Note: the PDK is modified. The flow below ran on ASAP7 with modified .lib files, in which the cells' delays, pin capacitances and power were randomly rescaled. The results are therefore not those of the original ASAP7. The other PDK files (.lef, .gds, wire RC) are unchanged.

### src/rtl/nibble_serial_addsub_if.sv
// Handshake and operand/result bundle for the nibble-serial adder/subtractor.
// The master drives the request; the slave (the datapath) returns the result.
interface nibble_serial_addsub_if;
    logic       start;
    logic       m;
    logic [7:0] a;
    logic [7:0] b;
    logic       ready;
    logic [7:0] s;
    logic       c;
    logic       v;
    logic       done;

    modport master (
        output start, m, a, b,
        input  ready, s, c, v, done
    );

    modport slave (
        input  start, m, a, b,
        output ready, s, c, v, done
    );
endinterface

### src/rtl/nibble_serial_addsub.sv
// 8-bit add/subtract that runs one 4-bit nibble per cycle through a single shared adder.
// The result is published all at once when the high nibble completes.
module nibble_serial_addsub (
    input  logic                          clk,
    input  logic                          rst,
    nibble_serial_addsub_if.slave         bus
);

    localparam logic [1:0] StIdle = 2'd0;
    localparam logic [1:0] StLow  = 2'd1;
    localparam logic [1:0] StHigh = 2'd2;

    logic [1:0] r_state;
    logic [7:0] r_a;
    logic [7:0] r_b;
    logic       r_m;
    logic [3:0] r_lo;
    logic       r_nc;
    logic [7:0] r_s;
    logic       r_c;
    logic       r_v;
    logic       r_done;

    logic [3:0] w_na;
    logic [3:0] w_nb;
    logic       w_cin;
    logic [4:0] w_nsum;
    logic       w_c7;

    // One nibble adder: low half in StLow, high half otherwise; subtract inverts b with cin = m.
    always_comb begin
        w_na  = r_a[7:4];
        w_nb  = r_b[7:4] ^ {4{r_m}};
        w_cin = r_nc;
        if (r_state == StLow) begin
            w_na  = r_a[3:0];
            w_nb  = r_b[3:0] ^ {4{r_m}};
            w_cin = r_m;
        end
    end

    assign w_nsum = {1'b0, w_na} + {1'b0, w_nb} + {4'b0000, w_cin};
    // Carry into the nibble's top bit, i.e. into bit 7 during the high pass.
    assign w_c7   = w_nsum[3] ^ w_na[3] ^ w_nb[3];

    always_ff @(posedge clk) begin
        if (rst) begin
            r_state <= StIdle;
            r_a     <= 8'h00;
            r_b     <= 8'h00;
            r_m     <= 1'b0;
            r_lo    <= 4'h0;
            r_nc    <= 1'b0;
            r_s     <= 8'h00;
            r_c     <= 1'b0;
            r_v     <= 1'b0;
            r_done  <= 1'b0;
        end else begin
            r_done <= 1'b0;
            case (r_state)
                StIdle: begin
                    if (bus.start) begin
                        r_a     <= bus.a;
                        r_b     <= bus.b;
                        r_m     <= bus.m;
                        r_state <= StLow;
                    end
                end
                StLow: begin
                    r_lo    <= w_nsum[3:0];
                    r_nc    <= w_nsum[4];
                    r_state <= StHigh;
                end
                StHigh: begin
                    r_s     <= {w_nsum[3:0], r_lo};
                    r_c     <= w_nsum[4];
                    r_v     <= w_c7 ^ w_nsum[4];
                    r_done  <= 1'b1;
                    r_state <= StIdle;
                end
                default: r_state <= StIdle;
            endcase
        end
    end

    assign bus.ready = (r_state == StIdle);
    assign bus.s     = r_s;
    assign bus.c     = r_c;
    assign bus.v     = r_v;
    assign bus.done  = r_done;

endmodule

### src/flat_wrapper.sv
// flat-port wrapper written by rule: the top's interface ports become plain ports
module nibble_serial_addsub_flat 
  (clk, rst, bus_start, bus_m, bus_a, bus_b, bus_ready, bus_s, bus_c, bus_v, bus_done);
  nibble_serial_addsub_if bus_i ();
  input  logic clk;
  input  logic rst;
  input wire logic [$bits(bus_i.start)-1:0] bus_start;
  input wire logic [$bits(bus_i.m)-1:0] bus_m;
  input wire logic [$bits(bus_i.a)-1:0] bus_a;
  input wire logic [$bits(bus_i.b)-1:0] bus_b;
  output wire logic [$bits(bus_i.ready)-1:0] bus_ready;
  output wire logic [$bits(bus_i.s)-1:0] bus_s;
  output wire logic [$bits(bus_i.c)-1:0] bus_c;
  output wire logic [$bits(bus_i.v)-1:0] bus_v;
  output wire logic [$bits(bus_i.done)-1:0] bus_done;
  assign bus_i.start = bus_start;
  assign bus_i.m = bus_m;
  assign bus_i.a = bus_a;
  assign bus_i.b = bus_b;
  assign bus_ready = bus_i.ready;
  assign bus_s = bus_i.s;
  assign bus_c = bus_i.c;
  assign bus_v = bus_i.v;
  assign bus_done = bus_i.done;
  nibble_serial_addsub u_core (.clk(clk), .rst(rst), .bus(bus_i));
endmodule
### config.mk
export PLATFORM = asap7
export DESIGN_NAME = nibble_serial_addsub_flat
export DESIGN_NICKNAME = d
export VERILOG_FILES = /design/src/rtl/nibble_serial_addsub_if.sv /design/src/rtl/nibble_serial_addsub.sv /design/src/flat_wrapper.sv
export SDC_FILE = /design/constraint.sdc
export NUM_CORES = 1
export LEC_CHECK = 0
export BUFFER_PORTS_ARGS = -buffer_cell BUFx2_ASAP7_75t_R
export CAP_MARGIN = 40
export CELL_PAD_IN_SITES_DETAIL_PLACEMENT = 2
export CELL_PAD_IN_SITES_GLOBAL_PLACEMENT = 2
export CORE_MARGIN = 1
export CORE_UTILIZATION = 37
export CORNER = TC
export CTS_CLUSTER_DIAMETER = 8
export DETAILED_ROUTE_END_ITERATION = 16
export PLACE_DENSITY = 0.87
export SYNTH_ARGS = -nofsm -noshare
export SYNTH_HDL_FRONTEND = slang
export SYNTH_SLANG_ARGS = --single-unit
export TC_NLDM_LIB_FILES = /design/modified/asap7sc7p5t_AO_RVT_TT_nldm_211120.lib /design/modified/asap7sc7p5t_INVBUF_RVT_TT_nldm_220122.lib /design/modified/asap7sc7p5t_OA_RVT_TT_nldm_211120.lib /design/modified/asap7sc7p5t_SIMPLE_RVT_TT_nldm_211120.lib /design/modified/asap7sc7p5t_SEQ_RVT_TT_nldm_220123.lib
### constraint.sdc
# times in ps, capacitances in fF
create_clock -name clk -period 817 [get_ports clk]
set_clock_uncertainty 10 [all_clocks]
set_input_delay 81.7 -clock clk [delete_from_list [all_inputs] [get_ports clk]]
set_output_delay 81.7 -clock clk [all_outputs]
set_load 3 [all_outputs]
### asap7_excerpts/config.mk
# Excerpt of asap7/config.mk
# A value set with ?= is a default, which the design's own settings replace.
export DONT_USE_CELLS          = *x1p*_ASAP7* *xp*_ASAP7*
export DONT_USE_CELLS          += SDF* ICG*
export PLACE_DENSITY ?= 0.60
export MIN_ROUTING_LAYER       ?= M2
export MIN_CLK_ROUTING_LAYER   ?= M4
export MAX_ROUTING_LAYER       ?= M7
### asap7_excerpts/tech.lef
# Excerpt of asap7/lef/asap7_tech_1x_201209.lef
LAYER M2
  TYPE ROUTING ;
  DIRECTION HORIZONTAL ;
  WIDTH 0.018 ;
  PITCH 0.045 0.036 ;
END M2
LAYER M3
  TYPE ROUTING ;
  DIRECTION VERTICAL ;
  PITCH 0.036 ;
  WIDTH 0.018 ;
END M3
LAYER M4
  TYPE ROUTING ;
  DIRECTION HORIZONTAL ;
  PITCH 0.048 ;
  WIDTH 0.024 ;
END M4
LAYER M5
  TYPE ROUTING ;
  DIRECTION VERTICAL ;
  PITCH 0.048 ;
  WIDTH 0.024 ;
END M5
LAYER M6
  TYPE ROUTING ;
  DIRECTION HORIZONTAL ;
  PITCH 0.064 ;
  WIDTH 0.032 ;
END M6
LAYER M7
  TYPE ROUTING ;
  DIRECTION VERTICAL ;
  PITCH 0.064 ;
  WIDTH 0.032 ;
  TYPE ROUTING ;
  DIRECTION VERTICAL ;
END M7
# Excerpt of asap7/lef/asap7sc7p5t_28_R_1x_220121a.lef
SITE asap7sc7p5t
  CLASS CORE ;
  SIZE 0.054 BY 0.270 ;
END asap7sc7p5t
### asap7_excerpts/setRC.tcl
# Excerpt of asap7/setRC.tcl
# Resistance in kohm and capacitance in fF, per um of wire. Final timing uses extracted values instead.
set_layer_rc -layer M2 -resistance 4.62311E-02 -capacitance 1.84542E-01
set_layer_rc -layer M3 -resistance 3.63251E-02 -capacitance 1.53955E-01
set_layer_rc -layer M4 -resistance 2.03083E-02 -capacitance 1.89434E-01
set_layer_rc -layer M5 -resistance 1.93005E-02 -capacitance 1.71593E-01
set_layer_rc -layer M6 -resistance 1.18619E-02 -capacitance 1.76146E-01
set_layer_rc -layer M7 -resistance 1.25311E-02 -capacitance 1.47030E-01
set_wire_rc -signal -resistance 3.23151E-02 -capacitance 1.73323E-01
set_wire_rc -clock -resistance 5.13971E-02 -capacitance 1.44549E-01
### asap7_excerpts/modified/cells.lib
/* modified .lib: these are not the original PDK's values */
/* An excerpt, not the whole library; the values are the modified ones that the flow read. Cells:
   for some kinds of gate, the type with the most total area after synthesis (run 1). Some cells of
   the worst setup path after synthesis (run 1) are included. Some of that path's arcs have their
   delay table, with only the index points near the path's slews and loads. Of an arc's conditions,
   only those that set its delay on the path are kept. The other tables are samples, cut to their
   first index points. Units and nominal conditions, the same in each file, are given once. Other
   cells, attributes and tables are omitted. */
/* /design/modified/asap7sc7p5t_AO_RVT_TT_nldm_211120.lib (modified) */
library (asap7sc7p5t_AO_RVT_TT_nldm_211120) {
  delay_model : table_lookup;
  capacitive_load_unit (1,ff);
  leakage_power_unit : "1pW";
  time_unit : "1ps";
  voltage_unit : "1V";
  input_threshold_pct_fall : 50;
  input_threshold_pct_rise : 50;
  nom_voltage : 0.7;
  output_threshold_pct_fall : 50;
  output_threshold_pct_rise : 50;
  slew_lower_threshold_pct_fall : 10;
  slew_lower_threshold_pct_rise : 10;
  slew_upper_threshold_pct_fall : 90;
  slew_upper_threshold_pct_rise : 90;
  lu_table_template (delay_template_7x7_x1) {
    variable_1 : input_net_transition;
    variable_2 : total_output_net_capacitance;
  }
  cell (AO21x1_ASAP7_75t_R) {
    area : 0.08748;
    leakage_power () {
      value : 95.8531;
    }
    pin (Y) {
      direction : output;
      function : "(A1 * A2) + (B)";
      timing () {
        related_pin : "A2";
        timing_sense : positive_unate;
        timing_type : combinational;
        cell_rise (delay_template_7x7_x1) {
          index_1 ("20, 40, 80");
          index_2 ("0.72, 1.44, 2.88");
          values ( \
            "15.4929, 17.8892, 22.2929", \
            "18.4209, 20.8804, 25.3968", \
            "22.475, 24.9702, 29.4475" \
          );
        }
      }
    }
    pin (A1) {
      direction : input;
      capacitance : 0.467061;
    }
    pin (A2) {
      direction : input;
      capacitance : 0.478817;
    }
    pin (B) {
      direction : input;
      capacitance : 0.479419;
    }
  }
}
/* /design/modified/asap7sc7p5t_INVBUF_RVT_TT_nldm_220122.lib (modified) */
library (asap7sc7p5t_INVBUF_RVT_TT_nldm_211120) {
  lu_table_template (delay_template_7x7_x1) {
    variable_1 : input_net_transition;
    variable_2 : total_output_net_capacitance;
  }
  cell (BUFx2_ASAP7_75t_R) {
    area : 0.0729;
    leakage_power () {
      value : 184.175;
    }
    pin (Y) {
      direction : output;
      function : "A";
      timing () {
        related_pin : "A";
        timing_sense : positive_unate;
        timing_type : combinational;
        cell_rise (delay_template_7x7_x1) {
          index_1 ("10, 20, 40");
          index_2 ("2.88, 5.76, 11.52");
          values ( \
            "16.223, 20.7181, 29.1185", \
            "18.6259, 23.0206, 31.4191", \
            "22.6592, 27.0997, 35.5341" \
          );
        }
      }
    }
    pin (A) {
      direction : input;
      capacitance : 0.395366;
    }
  }
  cell (INVx1_ASAP7_75t_R) {
    area : 0.04374;
    leakage_power () {
      value : 48.6009;
    }
    pin (Y) {
      direction : output;
      function : "!A";
      timing () {
        related_pin : "A";
        timing_sense : negative_unate;
        timing_type : combinational;
        cell_fall (delay_template_7x7_x1) {
          index_1 ("10, 20, 40");
          index_2 ("0.72, 1.44, 2.88, 5.76, 11.52");
          values ( \
            "6.17042, 8.12768, 11.8694, 19.3194, 34.2088", \
            "8.08488, 10.6994, 14.7214, 22.1576, 37.1192", \
            "10.6152, 14.2581, 19.6666, 28.0392, 42.924" \
          );
        }
      }
    }
    pin (A) {
      direction : input;
      capacitance : 0.576533;
    }
  }
}
/* /design/modified/asap7sc7p5t_OA_RVT_TT_nldm_211120.lib (modified) */
library (asap7sc7p5t_OA_RVT_TT_nldm_211120) {
  lu_table_template (delay_template_7x7_x1) {
    variable_1 : input_net_transition;
    variable_2 : total_output_net_capacitance;
  }
  power_lut_template (power_template_7x7_x1) {
    variable_1 : input_transition_time;
    variable_2 : total_output_net_capacitance;
  }
  cell (OA211x2_ASAP7_75t_R) {
    area : 0.11664;
    leakage_power () {
      value : 128.341;
    }
    pin (Y) {
      direction : output;
      function : "(A1 * B * C) + (A2 * B * C)";
      timing () {
        related_pin : "C";
        timing_sense : positive_unate;
        timing_type : combinational;
        when : "(A1 * A2 * B)";
        cell_fall (delay_template_7x7_x1) {
          index_1 ("5, 10, 20");
          index_2 ("1.44, 2.88");
          values ( \
            "34.0453, 37.7758", \
            "35.5561, 39.3083", \
            "38.7357, 42.4839" \
          );
        }
      }
      internal_power () {
        related_pin : "C";
        when : "(!A1 * A2 * B)";
        rise_power (power_template_7x7_x1) {
          index_1 ("5, 10");
          index_2 ("1.44, 2.88, 5.76");
          values ( \
            "0.131365, 0.13568, 0.141193", \
            "0.129989, 0.134401, 0.140293" \
          );
        }
      }
    }
    pin (A1) {
      direction : input;
      capacitance : 0.488092;
    }
    pin (A2) {
      direction : input;
      capacitance : 0.516908;
    }
    pin (B) {
      direction : input;
      capacitance : 0.393812;
    }
    pin (C) {
      direction : input;
      capacitance : 0.404454;
    }
  }
}
/* /design/modified/asap7sc7p5t_SIMPLE_RVT_TT_nldm_211120.lib (modified) */
library (asap7sc7p5t_SIMPLE_RVT_TT_nldm_211120) {
  lu_table_template (delay_template_7x7_x1) {
    variable_1 : input_net_transition;
    variable_2 : total_output_net_capacitance;
  }
  power_lut_template (power_template_7x7_x1) {
    variable_1 : input_transition_time;
    variable_2 : total_output_net_capacitance;
  }
  cell (AND3x1_ASAP7_75t_R) {
    area : 0.08748;
    leakage_power () {
      value : 91.6916;
    }
    pin (Y) {
      direction : output;
      function : "(A * B * C)";
      timing () {
        related_pin : "A";
        timing_sense : positive_unate;
        timing_type : combinational;
        cell_fall (delay_template_7x7_x1) {
          index_1 ("40, 80, 160");
          index_2 ("0.72, 1.44, 2.88");
          values ( \
            "23.0663, 25.8081, 30.7264", \
            "29.177, 32.1037, 37.135", \
            "37.1611, 40.3939, 45.6695" \
          );
        }
      }
    }
    pin (A) {
      direction : input;
      capacitance : 0.60155;
    }
    pin (B) {
      direction : input;
      capacitance : 0.564075;
    }
    pin (C) {
      direction : input;
      capacitance : 0.563336;
    }
  }
  cell (FAx1_ASAP7_75t_R) {
    area : 0.20412;
    leakage_power () {
      value : 224.92;
    }
    pin (CON) {
      direction : output;
      function : "(!A * !B) + (!A * !CI) + (!B * !CI)";
      timing () {
        related_pin : "A";
        timing_sense : negative_unate;
        timing_type : combinational;
        when : "(B * !CI)";
        cell_rise (delay_template_7x7_x1) {
          index_1 ("5, 10");
          index_2 ("0.72, 1.44");
          values ( \
            "22.1494, 28.6468", \
            "23.9944, 30.5538" \
          );
        }
      }
    }
    pin (SN) {
      direction : output;
      function : "(A * B * !CI) + (A * !B * CI) + (!A * B * CI) + (!A * !B * !CI)";
    }
    pin (A) {
      direction : input;
      capacitance : 1.77215;
    }
    pin (B) {
      direction : input;
      capacitance : 1.93681;
    }
    pin (CI) {
      direction : input;
      capacitance : 1.44963;
    }
  }
  cell (NAND2x1_ASAP7_75t_R) {
    area : 0.08748;
    leakage_power () {
      value : 124.993;
    }
    pin (Y) {
      direction : output;
      function : "(!A) + (!B)";
      timing () {
        related_pin : "A";
        timing_sense : negative_unate;
        timing_type : combinational;
        cell_rise (delay_template_7x7_x1) {
          index_1 ("10, 20");
          index_2 ("1.44, 2.88");
          values ( \
            "11.6686, 16.1055", \
            "14.441, 18.9328" \
          );
        }
      }
      internal_power () {
        related_pin : "B";
        rise_power (power_template_7x7_x1) {
          index_1 ("5, 10, 20");
          index_2 ("0.72, 1.44, 2.88");
          values ( \
            "0.133788, 0.13911, 0.14342", \
            "0.128524, 0.132694, 0.137517", \
            "0.123317, 0.12649, 0.131296" \
          );
        }
      }
    }
    pin (A) {
      direction : input;
      capacitance : 0.881263;
    }
    pin (B) {
      direction : input;
      capacitance : 0.881395;
    }
  }
  cell (NOR3x1_ASAP7_75t_R) {
    area : 0.16038;
    leakage_power () {
      value : 67.4539;
    }
    pin (Y) {
      direction : output;
      function : "(!A * !B * !C)";
      timing () {
        related_pin : "A";
        timing_sense : negative_unate;
        timing_type : combinational;
        cell_rise (delay_template_7x7_x1) {
          index_1 ("5, 10, 20");
          index_2 ("0.72, 1.44, 2.88");
          values ( \
            "8.06375, 10.693, 15.8001", \
            "9.24889, 11.951, 17.0203", \
            "11.3581, 14.4655, 19.5564" \
          );
        }
      }
    }
    pin (A) {
      direction : input;
      capacitance : 1.14478;
    }
    pin (B) {
      direction : input;
      capacitance : 1.11204;
    }
    pin (C) {
      direction : input;
      capacitance : 1.07462;
    }
  }
  cell (OR3x1_ASAP7_75t_R) {
    area : 0.08748;
    leakage_power () {
      value : 116.568;
    }
    pin (Y) {
      direction : output;
      function : "(A) + (B) + (C)";
      timing () {
        related_pin : "A";
        timing_sense : positive_unate;
        timing_type : combinational;
        cell_fall (delay_template_7x7_x1) {
          index_1 ("10, 20");
          index_2 ("0.72, 1.44");
          values ( \
            "19.2856, 21.8745", \
            "21.3522, 23.9349" \
          );
        }
      }
    }
    pin (A) {
      direction : input;
      capacitance : 0.496868;
    }
    pin (B) {
      direction : input;
      capacitance : 0.464572;
    }
    pin (C) {
      direction : input;
      capacitance : 0.464812;
    }
  }
  cell (XNOR2x2_ASAP7_75t_R) {
    area : 0.16038;
    leakage_power () {
      value : 319.325;
    }
    pin (Y) {
      direction : output;
      function : "(A * B) + (!A * !B)";
      timing () {
        related_pin : "B";
        timing_sense : negative_unate;
        timing_type : combinational;
        when : "!A";
        cell_fall (delay_template_7x7_x1) {
          index_1 ("5, 10, 20");
          index_2 ("1.44, 2.88, 5.76");
          values ( \
            "23.8906, 26.4487, 30.6076", \
            "24.9292, 27.4635, 31.6261", \
            "26.7667, 29.3181, 33.4752" \
          );
        }
      }
    }
    pin (A) {
      direction : input;
      capacitance : 0.81703;
    }
    pin (B) {
      direction : input;
      capacitance : 0.789892;
    }
  }
}
/* /design/modified/asap7sc7p5t_SEQ_RVT_TT_nldm_220123.lib (modified) */
library (asap7sc7p5t_SEQ_RVT_TT_nldm_220123) {
  lu_table_template (delay_template_7x7) {
    variable_1 : input_net_transition;
    variable_2 : total_output_net_capacitance;
  }
  power_lut_template (passive_power_template_7x1) {
    variable_1 : input_transition_time;
  }
  cell (DFFHQNx1_ASAP7_75t_R) {
    area : 0.2916;
    leakage_power () {
      value : 303.253;
    }
    pin (QN) {
      direction : output;
      function : "IQN";
      timing () {
        related_pin : "CLK";
        timing_sense : non_unate;
        timing_type : rising_edge;
        cell_rise (delay_template_7x7) {
          index_1 ("5, 10");
          index_2 ("1.44, 2.88");
          values ( \
            "48.653, 56.1132", \
            "50.2803, 57.7421" \
          );
        }
      }
    }
    pin (CLK) {
      direction : input;
      capacitance : 0.403526;
      internal_power () {
        when : "(!D * !QN)";
        fall_power (passive_power_template_7x1) {
          index_1 ("5, 10, 20");
          values ( \
            "0.372994, 0.370763, 0.366929" \
          );
        }
      }
    }
    pin (D) {
      direction : input;
      capacitance : 0.474999;
    }
    ff (IQN,IQNN) {
      clocked_on : "CLK";
      next_state : "!D";
    }
  }
}
(results with the modified .lib)
After elaboration in Yosys (flattened, before gate mapping)
Cells that the tools add are included.
Widths: inputs -> output; s select.

word-level totals
  register bits after elaboration = 35
  logic and storage cells = 28

operators by class
  $add $sub $neg = 2
  eq/ne operators = 3
  muxes and demuxes = 6
  bitwise gates (word level) = 5
  reductions and logical operators = 2

operators with widths
  kind                count
  $mux 4              2
  $xor 4x4->4         2
  $add 4x4->5         1
  $add 5x1->5         1
  $pmux 2 s2          1
  $xor 1x1->1         3
  $eq 2x1->1 const B  1
  $eq 2x2->1 const B  1
  $logic_not 2->1     1
  $mux 1              2
  $mux 2              1
  $ne 2x2->1 const B  1
  $reduce_and 2->1    1

Depth between registers and ports, before layout
Gate-level depths: netlist (run 1).

  depth after elaboration = 7
  gate-level depth with buffers = 13

Worst setup path before layout (run 1)
Ideal clock, no wire load.

  path kind = register to register
  start point = register u_core.r_state[0]
  end point = register u_core.r_v, in the netlist u_core.bus.v
  arrival time = 364.7 ps
  required time = 801.9 ps
  path slack = 437.2 ps
  cell stages (with the launch flop) = 14
  path buffers = 2
  clock period less this slack = 379.8 ps
  cell sequence = DFFHQNx1 -> INVx1 -> BUFx2 -> NAND2x1 -> BUFx2 -> AO21x1 -> XNOR2x2 -> FAx1 -> INVx1 -> FAx1 -> FAx1 -> AND3x1 -> OA211x2 -> OR3x1

on the way
  word-level cells in the longest chain between the ends = 7
  elaborated cells between the ends (all ways) = 10
  those cells by class = 2 x add/sub; 2 x eq/ne; 3 x mux; 3 x bitwise

RTL lines
  item                      RTL line                    RTL
  start, declared           nibble_serial_addsub.sv:13  logic [1:0] r_state;
  start signal, assigned    nibble_serial_addsub.sv:48  r_state <= StIdle;
  start signal, assigned    nibble_serial_addsub.sv:66  r_state <= StLow;
  start signal, assigned    nibble_serial_addsub.sv:72  r_state <= StHigh;
  $eq 2x1->1                nibble_serial_addsub.sv:35  if (r_state == StLow) begin
  $mux 4                    nibble_serial_addsub.sv:35
  $add 4x4->5               nibble_serial_addsub.sv:42  assign w_nsum = {1'b0, w_na} + {1'b0, w_nb} + {4'b0000, w_cin};
  $add 5x1->5               nibble_serial_addsub.sv:42
  $xor 1x1->1 (2 in a row)  nibble_serial_addsub.sv:44  assign w_c7 = w_nsum[3] ^ w_na[3] ^ w_nb[3];
  $xor 1x1->1               nibble_serial_addsub.sv:77  r_v <= w_c7 ^ w_nsum[4];
  end signal, assigned      nibble_serial_addsub.sv:77
  end, declared             nibble_serial_addsub.sv:21  logic r_v;

Parallel ways exist; a longest one is shown, timed or not.
A chain may end at the register's enable or synchronous reset.

Worst setup path after layout (run 1)
Ends and elaborated chain as after synthesis.

The excerpt's cells in the synthesized netlist (run 1)
instances and area
  library cell      count  area (um^2)
  DFFHQNx1          35     10.206
  OA211x2           33     3.849
  NAND2x1           20     1.750
  AO21x1            14     1.225
  BUFx2             13     0.948
  INVx1             21     0.919
  AND3x1            10     0.875
  XNOR2x2           4      0.642
  FAx1              3      0.612
  OR3x1             6      0.525
  NOR3x1            1      0.160
  other types (14)  27     3.208
  all cells         187    24.917

Slew, load and delay along the worst setup path after synthesis (run 1)
Ideal clock, no wire load.

start of the path
  path kind = register to register
  clock arrival at the launching flip-flop = 0.0 ps

arcs
  library cell  timing arc  transitions   slew at the input (ps)  fanout  load (fF)  arc delay (ps)
  DFFHQNx1      CLK -> QN   rise -> rise  0.0                     4       1.94       49.6
  INVx1         A -> Y      rise -> fall  27.3                    6       3.42       18.0
  BUFx2         A -> Y      fall -> fall  22.4                    10      5.87       24.1
  NAND2x1       A -> Y      fall -> rise  17.6                    4       2.55       17.2
  BUFx2         A -> Y      rise -> rise  23.2                    10      5.79       23.7
  AO21x1        A2 -> Y     rise -> rise  21.3                    1       0.79       15.9
  XNOR2x2       B -> Y      rise -> fall  8.6                     1       1.77       25.2
  FAx1          A -> CON    fall -> rise  9.2                     1       0.58       22.4
  INVx1         A -> Y      rise -> fall  36.7                    1       1.45       13.7
  FAx1          CI -> CON   fall -> rise  14.9                    2       2.03       36.6
  FAx1          CI -> CON   rise -> fall  62.5                    3       1.91       43.4
  AND3x1        A -> Y      fall -> fall  53.4                    1       0.40       23.8
  OA211x2       C -> Y      fall -> fall  7.4                     1       0.50       32.3
  OR3x1         A -> Y      fall -> fall  11.4                    1       0.47       18.7

at the end point
  arrival time = 364.7 ps
  required time = 801.9 ps
  path slack = 437.2 ps

(results with the modified .lib)
==> results of run 1 <==
[placed cells by master, fill, tap and decap left out]
master    netlist  final
BUFx2          13     36
DFFHQNx1       35     35
OA211x2        33     33
INVx1          21     21
NAND2x1        20     20
AO21x1         14     14
AND3x1         10     10
AND2x2          7      7
OR3x1           6      6
XNOR2x2         4      4
AND4x1          4      4
FAx1            3      3
OR4x1           2      2
AOI21x1         2      2
AOI211x1        2      2
BUFx4           0      2
INVx4           1      1
MAJx2           1      1
OR2x2           1      1
NOR3x1          1      1
OAI21x1         1      1
NOR2x1          1      1
OA21x2          1      1
INVx2           0      1
[cells by family (layout without fill, tap and decap cells)]
family	count (synthesis)	in the layout	synth area share [%]
compound gates	53	53	23.6
xor+xnor	4	4	2.57
fa+ha+maj	4	4	2.98
buf+inv	39	61	11.0
flops	35	35	41.0
simple gates	52	52	18.9
[final timing paths]
| kind | startpoint | endpoint | slack, ps | cells after the start |
|---|---|---|---|---|
| worst max-delay path | u_core.r_state[0] | u_core.bus.v | 367 | 11 |
| worst min-delay path | rst | u_core.r_lo[3] | 46 | 2 |
| worst max register to register | u_core.r_state[0] | u_core.bus.v | 367 | 11 |
| worst min register to register | u_core.bus.s[7] | u_core.bus.s[7] | 52 | 2 |
[power breakdown]
part           total, mW  internal [mW]  switching [mW]
clock             0.0221        0.00735          0.0147
sequential        0.0388         0.0360         0.00272
combinational     0.0243         0.0109          0.0135
total             0.0852         0.0542          0.0309
[critical path, stage by stage, from the launching register on]
cell and delay [ps]:
DFFHQNx1 82, INVx1 50, NAND2x1 54, AO21x1 23, XNOR2x2 26, FAx1 23, INVx1 14, FAx1 38
FAx1 47, AND3x1 25, OA211x2 33, OR3x1 19
[state kept, by name, indices dropped and copies added (netlist names)]
register	count
u_core.bus.c	1
u_core.bus.done	1
u_core.bus.s	8
u_core.bus.v	1
u_core.r_a	8
u_core.r_b	8
u_core.r_lo	4
u_core.r_m	1
u_core.r_nc	1
u_core.r_state	2
[metal layers]
metal	vias up	share of wire, %
M4	15	7.2
M6	0	0
M3	63	47
M7	-	0
M1	675	-
M5	0	3.3
M2	871	42
[through the flow]
step,utilization (%),instance area [sq um],hold WS [ps]
6_report,42.1,27.8,46.1
5_1_grt,42.1,27.8,44.3
4_1_cts,42.1,27.8,45.1
3_5_place_dp,41.2,27.2,52.9
3_3_place_gp,41.2,27.2,51.9
2_1_floorplan,-,24.9,50.1
[cell type report]
type                    count  area, sq um  area share [%]
clock buffers               7        0.569            2.04
repair buffers             31         2.26            8.12
flip-flops and latches     35         10.2            36.7
multi-input cells         113         12.0            43.0
well taps                  60         1.75            6.29
clock inverters             1       0.0583           0.210
inverters                  22         1.01            3.62
==> flow_metrics.tcl, run 1 <==
set metrics [dict create \
    syn-cell-area_sq_um 24.9 \
    period_minus_slack_ps 450 \
    fillers 422 \
    fmax_ghz 2.22 \
    maxSlewHeadroom_pct 47.1 \
    die-area_sq_um 104 \
    cts_buffers 5 \
    postCtsSetupRepairBufs 0 \
    syn_avg_cell_area_sq_um 0.133 \
    cellLeakagePower_nw 26.0 \
    drc 0 \
    yosysTopAreaCellShare_pct 41.0 \
    drtIter0Drc 51 \
    period_share_pct 55.1 \
    worstSetupEndpointType "flop" \
    clkTransAtPathRegs_ps 21 \
    clock_latency_ps 35 \
    synthesis.nets 210 \
    dieWidth_um 10.2 \
    grt_usage_pct 5.70 \
    dp_hpwl_um 342 \
    dp_cells 261 \
    numPortBuffers 31 \
    hold_viol_final 0 \
    clock_sink_count 35 \
    die_h_um 10.2 \
    powerDensity_nw_per_um2 3060 \
    grt_max_degree 33 \
    use_m4_pct 2.44 \
    setup_ws_ps 367 \
    initial_utilization_pct 37.7 \
    rsz0062_at_grt "no" \
    routedWlPerCell_um 1.71 \
    ir_drop_v 0.000602 \
    ios 32 \
    clockRootBuffer "BUFx2" \
    cp_max_fo 15 \
    htree_levels 2 \
    cts.path.max_buffers 2 \
    grt_overflow 0 \
    ant_nets 0 \
    yosys-top-cells-count "DFFHQNx1, OA211x2, INVx1, NAND2x1, AO21x1" \
    cts_resized 0 \
    dr.pass1.iters 4 \
    ys.flop_type "DFFHQNx1" \
    gp_congestion 0.494 \
    drive_gt1_share_pct 41.6 \
    synth_top_area_cell "DFFHQNx1" \
    crit_type "flop to flop" \
    gr-usage-m2_pct 12.5 \
    m3_usage_pct 11.0 \
    worst_pin_slew_ps 169 \
    wl_m4_um 33 \
    synthesis.instances 187 \
    route.m3.wl_um 215 \
    finalSetupViolCount 0 \
    post-place-ws_ps 371 \
    grt_pass1_vias 1608 \
    synthArstFlopShare_pct 0 \
    maxSlewViolCount 0 \
    fin_tns_setup_ps 0 \
    num_rows 30 \
    ys_ff_latch 35 \
    cp.required_ps 838 \
    final_cells 269 \
    ys_types 25 \
    outcome "completed" \
    hold_path.class "input pin to flop" \
    m2_length_um 194 \
    yosysWarnings 1 \
    totalWireLength_um 459 \
    via_per_inst 6.04 \
    syn_to_final_growth_pct 11.6 \
    start_kind "flop" \
    final_nets 231 \
    synth_area_leaders "DFFHQNx1, OA211x2, NAND2x1, AO21x1, BUFx2" \
    drv_cap 0 \
    synth_most_common_cell "DFFHQNx1" \
    hold_buffers 0 \
    n_antenna_cell 0 \
    yosysSeqAreaShare_pct 41.0 \
    crit_arrival_ps 471 \
    core_sq_um 66.0 \
    power_mw 0.0852 \
    tritoncts "built" \
    grt_most_used_layer "M2" \
    grt_pass1_wl_um 741 \
    num_vias 1624 \
]
(Power assumes the default switching activity.)
==> run 2: changes to the inputs <==
Settings changed: CORE_UTILIZATION 37 to 33, PLACE_DENSITY 0.87 to 0.83.
Clock period 817 ps to 390 ps, I/O delays scaled along.
(results with the modified .lib)
==> flow_metrics.tcl, run 2 (synthesis gave the netlist of run 1 again) <==
set metrics [dict create \
    outcome "completed" \
    grt_pass1_vias 1694 \
    holdCritStartpoint "rst" \
    layout_common_cells "BUFx2, DFFHQNx1, OA211x2" \
    fillers 445 \
    topRoutingLayerUsed "M5" \
    p_comb_share_pct 29.8 \
    ant_nets 0 \
    design_area_sq_um 28.4 \
    gp_congestion 0.510 \
    cp_num_buf_inv 2 \
    via_per_inst 6.02 \
    cp_common_cell "FAx1" \
    placed_cell_area_sq_um 27.7 \
    dp_cells 268 \
    totalWireLength_um 463 \
    die-area_sq_um 114 \
    start_kind "flop" \
    core_sq_um 72.3 \
    clock_sink_count 35 \
    num_vias 1667 \
    timing.hold.worst_path_depth 3 \
    dr.pass1.iters 3 \
    utilization_pct 39.2 \
    cp_max_fo 7 \
    p_seq_share_pct 44.8 \
    cts.path.max_buffers 2 \
    clkPwrFrac_pct 25.4 \
    r2r_slack_ps 34 \
    reg2reg_to "u_core.bus.v" \
    rsz0062_at_grt "no" \
    cp_top_family "adder cells" \
    route.m3.wl_um 216 \
    p_switching_mw 0.0665 \
    crit_arrival_ps 378 \
    clock_latency_ps 35 \
    grt_pass1_wl_um 796 \
    tritoncts "built" \
    n_antenna_cell 0 \
    period_share_pct 91.2 \
    crit_chain "INVx1 -> AND3x1 -> AO21x1 -> XNOR2x2 -> FAx1 -> INVx1 -> FAx1 -> FAx1 -> AND3x1 -> OA211x2 -> OR3x1" \
    postCtsSetupRepairBufs 0 \
    clockRootBuffer "BUFx2" \
    ios 32 \
    fmax_ghz 2.81 \
    grt_usage_pct 5.42 \
    die_h_um 10.7 \
    cp.required_ps 412 \
    drc 0 \
    cellLeakagePower_nw 27.1 \
    worst_pin_slew_ps 168 \
    grt_overflow 0 \
    min_to "u_core.bus.s[7]" \
    reg2reg_from "u_core.r_state[0]" \
    drtIter0Drc 72 \
    drive_gt1_share_pct 43.3 \
    initial_utilization_pct 34.5 \
    final_cells 277 \
    period_minus_slack_ps 356 \
    multi_input_area_sq_um 12.0 \
    maxSlewViolCount 0 \
    fin_tns_setup_ps 0 \
    cpPeakStageDelay_ps 52 \
    cts_buffers 5 \
    final_nets 237 \
    ir_drop_v 0.000978 \
    regArea_sq_um 10.2 \
    switching_share_pct 37.2 \
    hold_path.class "input pin to flop" \
    power.internal_mw 0.112 \
    maxSlewHeadroom_pct 47.6 \
    routedWlPerCell_um 1.67 \
    hold_viol_final 0 \
    syn_to_final_growth_pct 13.9 \
    worstSetupEndpointType "flop" \
    drv_cap 0 \
    wl_m4_um 32 \
    clkTransAtPathRegs_ps 23 \
    crit_slowest_cell "DFFHQNx1" \
    num_rows 31 \
    dieWidth_um 10.7 \
    dp_hpwl_um 355 \
    crit_type "flop to flop" \
    rr_worst_depth 11 \
    grt_max_degree 33 \
    m2_length_um 199 \
    setup_ws_ps 34.4 \
    powerDensity_nw_per_um2 6300 \
    final_common_cell "BUFx2" \
    post-place-ws_ps 38.1 \
    htree_levels 2 \
    numPortBuffers 31 \
    finalSetupViolCount 0 \
]
## run 2: per-layer routing
metal  global-route usage, %  vias up
M7                         0        -
M6                         0        0
M5                      2.03        0
M4                      2.38       17
M3                      10.3       53
M2                      11.8      910
M1                         -      687
## run 2: final cells by class
type	count	area share, %
multi-input cells	113	42.2
flip-flops and latches	35	36.0
repair buffers	37	9.76
well taps	62	6.37
inverters	22	3.55
clock buffers	6	1.70
clock inverters	2	0.462
## run 2: timing repair
item / 4_1_cts / 5_1_grt
hold buffers: 1 / 0
resized for setup: 0 / 0
endpoints found under the hold margin: 2 / 0
## run 2: tightest hold or removal path, cell delays in order
cell      delay (ps)
BUFx2             10
BUFx2             16
AOI211x1           7
## run 2: worst max path at each step
| stage | start | to | slack, ps | cells past startpoint |
|---|---|---|---|---|
| 2_1_floorplan | u_core.r_state[0] | u_core.bus.v | 10 | 13 |
| 3_3_place_gp | u_core.r_state[0] | u_core.bus.v | 49 | 11 |
| 3_5_place_dp | u_core.r_state[0] | u_core.bus.s[6] | 38 | 10 |
| 4_1_cts | u_core.r_state[0] | u_core.bus.s[6] | 34 | 10 |
| 5_1_grt | u_core.r_state[0] | u_core.bus.s[6] | 18 | 10 |
| 6_report | u_core.r_state[0] | u_core.bus.v | 34 | 11 |
## run 2: power by group through the flow
stage | clock network [mW] | logic, mW | registers (mW)
CTS | 0.0474 | 0.0541 | 0.0801
detailed placement | 0 | 0.0538 | 0.0828
global placement | 0 | 0.0527 | 0.0828
floorplan | 0 | 0.0472 | 0.0817
finish | 0.0454 | 0.0532 | 0.0801
global route | 0.0503 | 0.0568 | 0.0805
## run 2: stage by stage
stage	hold slack [ps]	total power, mW
6_report	11.3	0.179
5_1_grt	8.44	0.188
4_1_cts	9.94	0.182
3_5_place_dp	42.4	0.137
3_3_place_gp	42.5	0.135
2_1_floorplan	39.7	0.129
==> run 3: changes to the inputs <==
Settings changed: ABC_AREA set to 1, CORE_ASPECT_RATIO set to 0.7.
(results with the modified .lib)
==> flow_metrics.tcl, run 3 <==
set metrics [dict create \
    outcome "completed" \
    cts_buffers 5 \
    hold_viol_final 0 \
    yosysWarnings 1 \
    yosysSeqAreaShare_pct 37.5 \
    start_kind "flop" \
    tritoncts "built" \
    die-area_sq_um 123 \
    initial_utilization_pct 34.6 \
    n_antenna_cell 0 \
    cts_resized 0 \
    ant_nets 0 \
    crit_arrival_ps 382 \
    numPortBuffers 31 \
    final_cells 298 \
    drv_cap 0 \
    grt_usage_pct 5.29 \
    startpoint "u_core.r_state[0]" \
    clockRootBuffer "BUFx4" \
    drive_gt1_share_pct 41.0 \
    reg2reg_from "u_core.r_state[0]" \
    gp_congestion 0.513 \
    period_share_pct 93.4 \
    grt_overflow 0 \
    power_mw 0.193 \
    ys_ff_latch 35 \
    fin_tns_setup_ps 0 \
    ys.flop_type "DFFHQNx1" \
    syn-cell-area_sq_um 27.2 \
    maxSlewHeadroom_pct 52.9 \
    num_vias 1751 \
    clock_latency_ps 38 \
    drtIter0Drc 70 \
    layout_common_cells "INVx1, DFFHQNx1, BUFx2" \
    setup_ws_ps 25.9 \
    ys_types 23 \
    hold_path.class "input pin to flop" \
    synthArstFlopShare_pct 0 \
    grt_pass1_wl_um 816 \
    rr_worst_depth 10 \
    num_rows 27 \
    synthesis.nets 236 \
    ir_drop_v 0.00150 \
    cpPeakStageDelay_ps 67 \
    design_area_sq_um 30.7 \
    postCtsSetupRepairBufs 0 \
    maxSlewViolCount 0 \
    syn_avg_cell_area_sq_um 0.128 \
    hold_buffers 0 \
    cts.path.max_buffers 2 \
    dieWidth_um 12.9 \
    dp_cells 290 \
    grt_pass1_vias 1825 \
    dp_hpwl_um 378 \
    cp_common_cell "FAx1" \
    post-place-ws_ps 20.2 \
    routedWlPerCell_um 1.64 \
    via_per_inst 5.88 \
    powerDensity_nw_per_um2 6280 \
    totalWireLength_um 489 \
    cp.required_ps 408 \
    worstSetupEndpointType "flop" \
    crit_end "u_core.bus.s[6]" \
    clkTransAtPathRegs_ps 15 \
    finalSetupViolCount 0 \
    final_common_cell "INVx1" \
    crit_slowest_cell "DFFHQNx1" \
    yosys-top-cells-count "INVx1, DFFHQNx1, OA21x2, AOI21x1, NAND2x1" \
    dr.pass1.iters 2 \
    yosysTopAreaCellShare_pct 37.5 \
    holdCritStartpoint "rst" \
    synthesis.instances 213 \
    synth_top_area_cell "DFFHQNx1" \
    crit_chain "INVx4 -> AND3x1 -> AO21x1 -> XOR2x2 -> FAx1 -> INVx1 -> FAx1 -> FAx1 -> INVx1 -> OA21x2" \
    die_h_um 9.60 \
    ios 32 \
    placed_cell_area_sq_um 29.9 \
    syn_to_final_growth_pct 12.7 \
    rsz0062_at_grt "no" \
    synth_most_common_cell "INVx1" \
    drc 0 \
    cellLeakagePower_nw 28.6 \
    cp_max_fo 15 \
    htree_levels 2 \
    worst_pin_slew_ps 151 \
    core_sq_um 78.7 \
    final_nets 266 \
    fmax_ghz 2.75 \
    period_minus_slack_ps 364 \
    synth_area_leaders "DFFHQNx1, OA21x2, AOI21x1, OA211x2, INVx1" \
    grt_max_degree 36 \
    reg2reg_to "u_core.bus.s[6]" \
    clock_sink_count 35 \
    r2r_slack_ps 26 \
    crit_type "flop to flop" \
]
## run 3: cell types whose count changed after synthesis, moves of 5 or more
| cell | delta |
|---|---|
| OA211x2 | -16 |
| NAND3x1 | +5 |
| AND2x2 | -7 |
| AOI21x1 | +18 |
| AND3x1 | -6 |
| OR3x1 | -5 |
| INVx1 | +20 |
| BUFx2 | -6 |
| OA21x2 | +23 |
| AO21x1 | -9 |
| NOR2x1 | +5 |
## run 3: power breakdown
group          internal [mW]  switching (mW)
clock network         0.0200          0.0326
logic                 0.0225          0.0369
registers             0.0759         0.00474
## run 3: kinds of logic (layout without fill, tap and decap cells)
logic type      Yosys count  count (layout)  synth area share, %
fa+ha+maj                 3               3                 2.25
buf+inv                  59              90                 13.6
xor+xnor                  3               3                 1.77
flops                    35              35                 37.5
compound gates           70              70                 28.3
simple gates             43              43                 16.7
## run 3: critical path, delay by kind of cell (launching register included)
| family | cells | cell delay (ps) |
|---|---|---|
| AOI/OAI and AO/OA | 2 | 34 |
| xor gates and xnor gates | 1 | 20 |
| adders and majority gates | 3 | 136 |
| buffers and inverters | 3 | 56 |
| DFF | 1 | 67 |
| and+or+nand+nor | 1 | 29 |
## run 3: cell type report
cell class              instances  area, sq um
clock inverters                 2        0.131
inverters                      47         2.22
clock buffers                   6        0.627
multi-input cells             119         13.3
repair buffers                 35         2.61
flip-flops and latches         35         10.2
fillers                       492         48.0
well taps                      54         1.57
## run 3: worst min-delay path by stage
stage,endpoint,slack [ps],depth (start not counted)
floorplan,u_core.r_nc,45,2
global placement,u_core.r_nc,49,2
detailed placement,u_core.r_nc,49,2
CTS,u_core.r_nc,6,2
global route,u_core.r_nc,6,2
finish,u_core.r_nc,6,2
## run 3: metrics by stage
step | utilization, % | hold WS, ps
floorplan | - | 44.8
global placement | 38.0 | 48.9
detailed placement | 38.0 | 48.7
CTS | 39.0 | 5.90
global route | 39.0 | 5.87
finish | 39.0 | 6.39
## run 3: layer usage
layer	wire length [um]	GRT usage, %
M7	0	0
M4	34	2.50
M2	232	12.1
M5	17	1.99
M6	0	0
M3	205	9.41
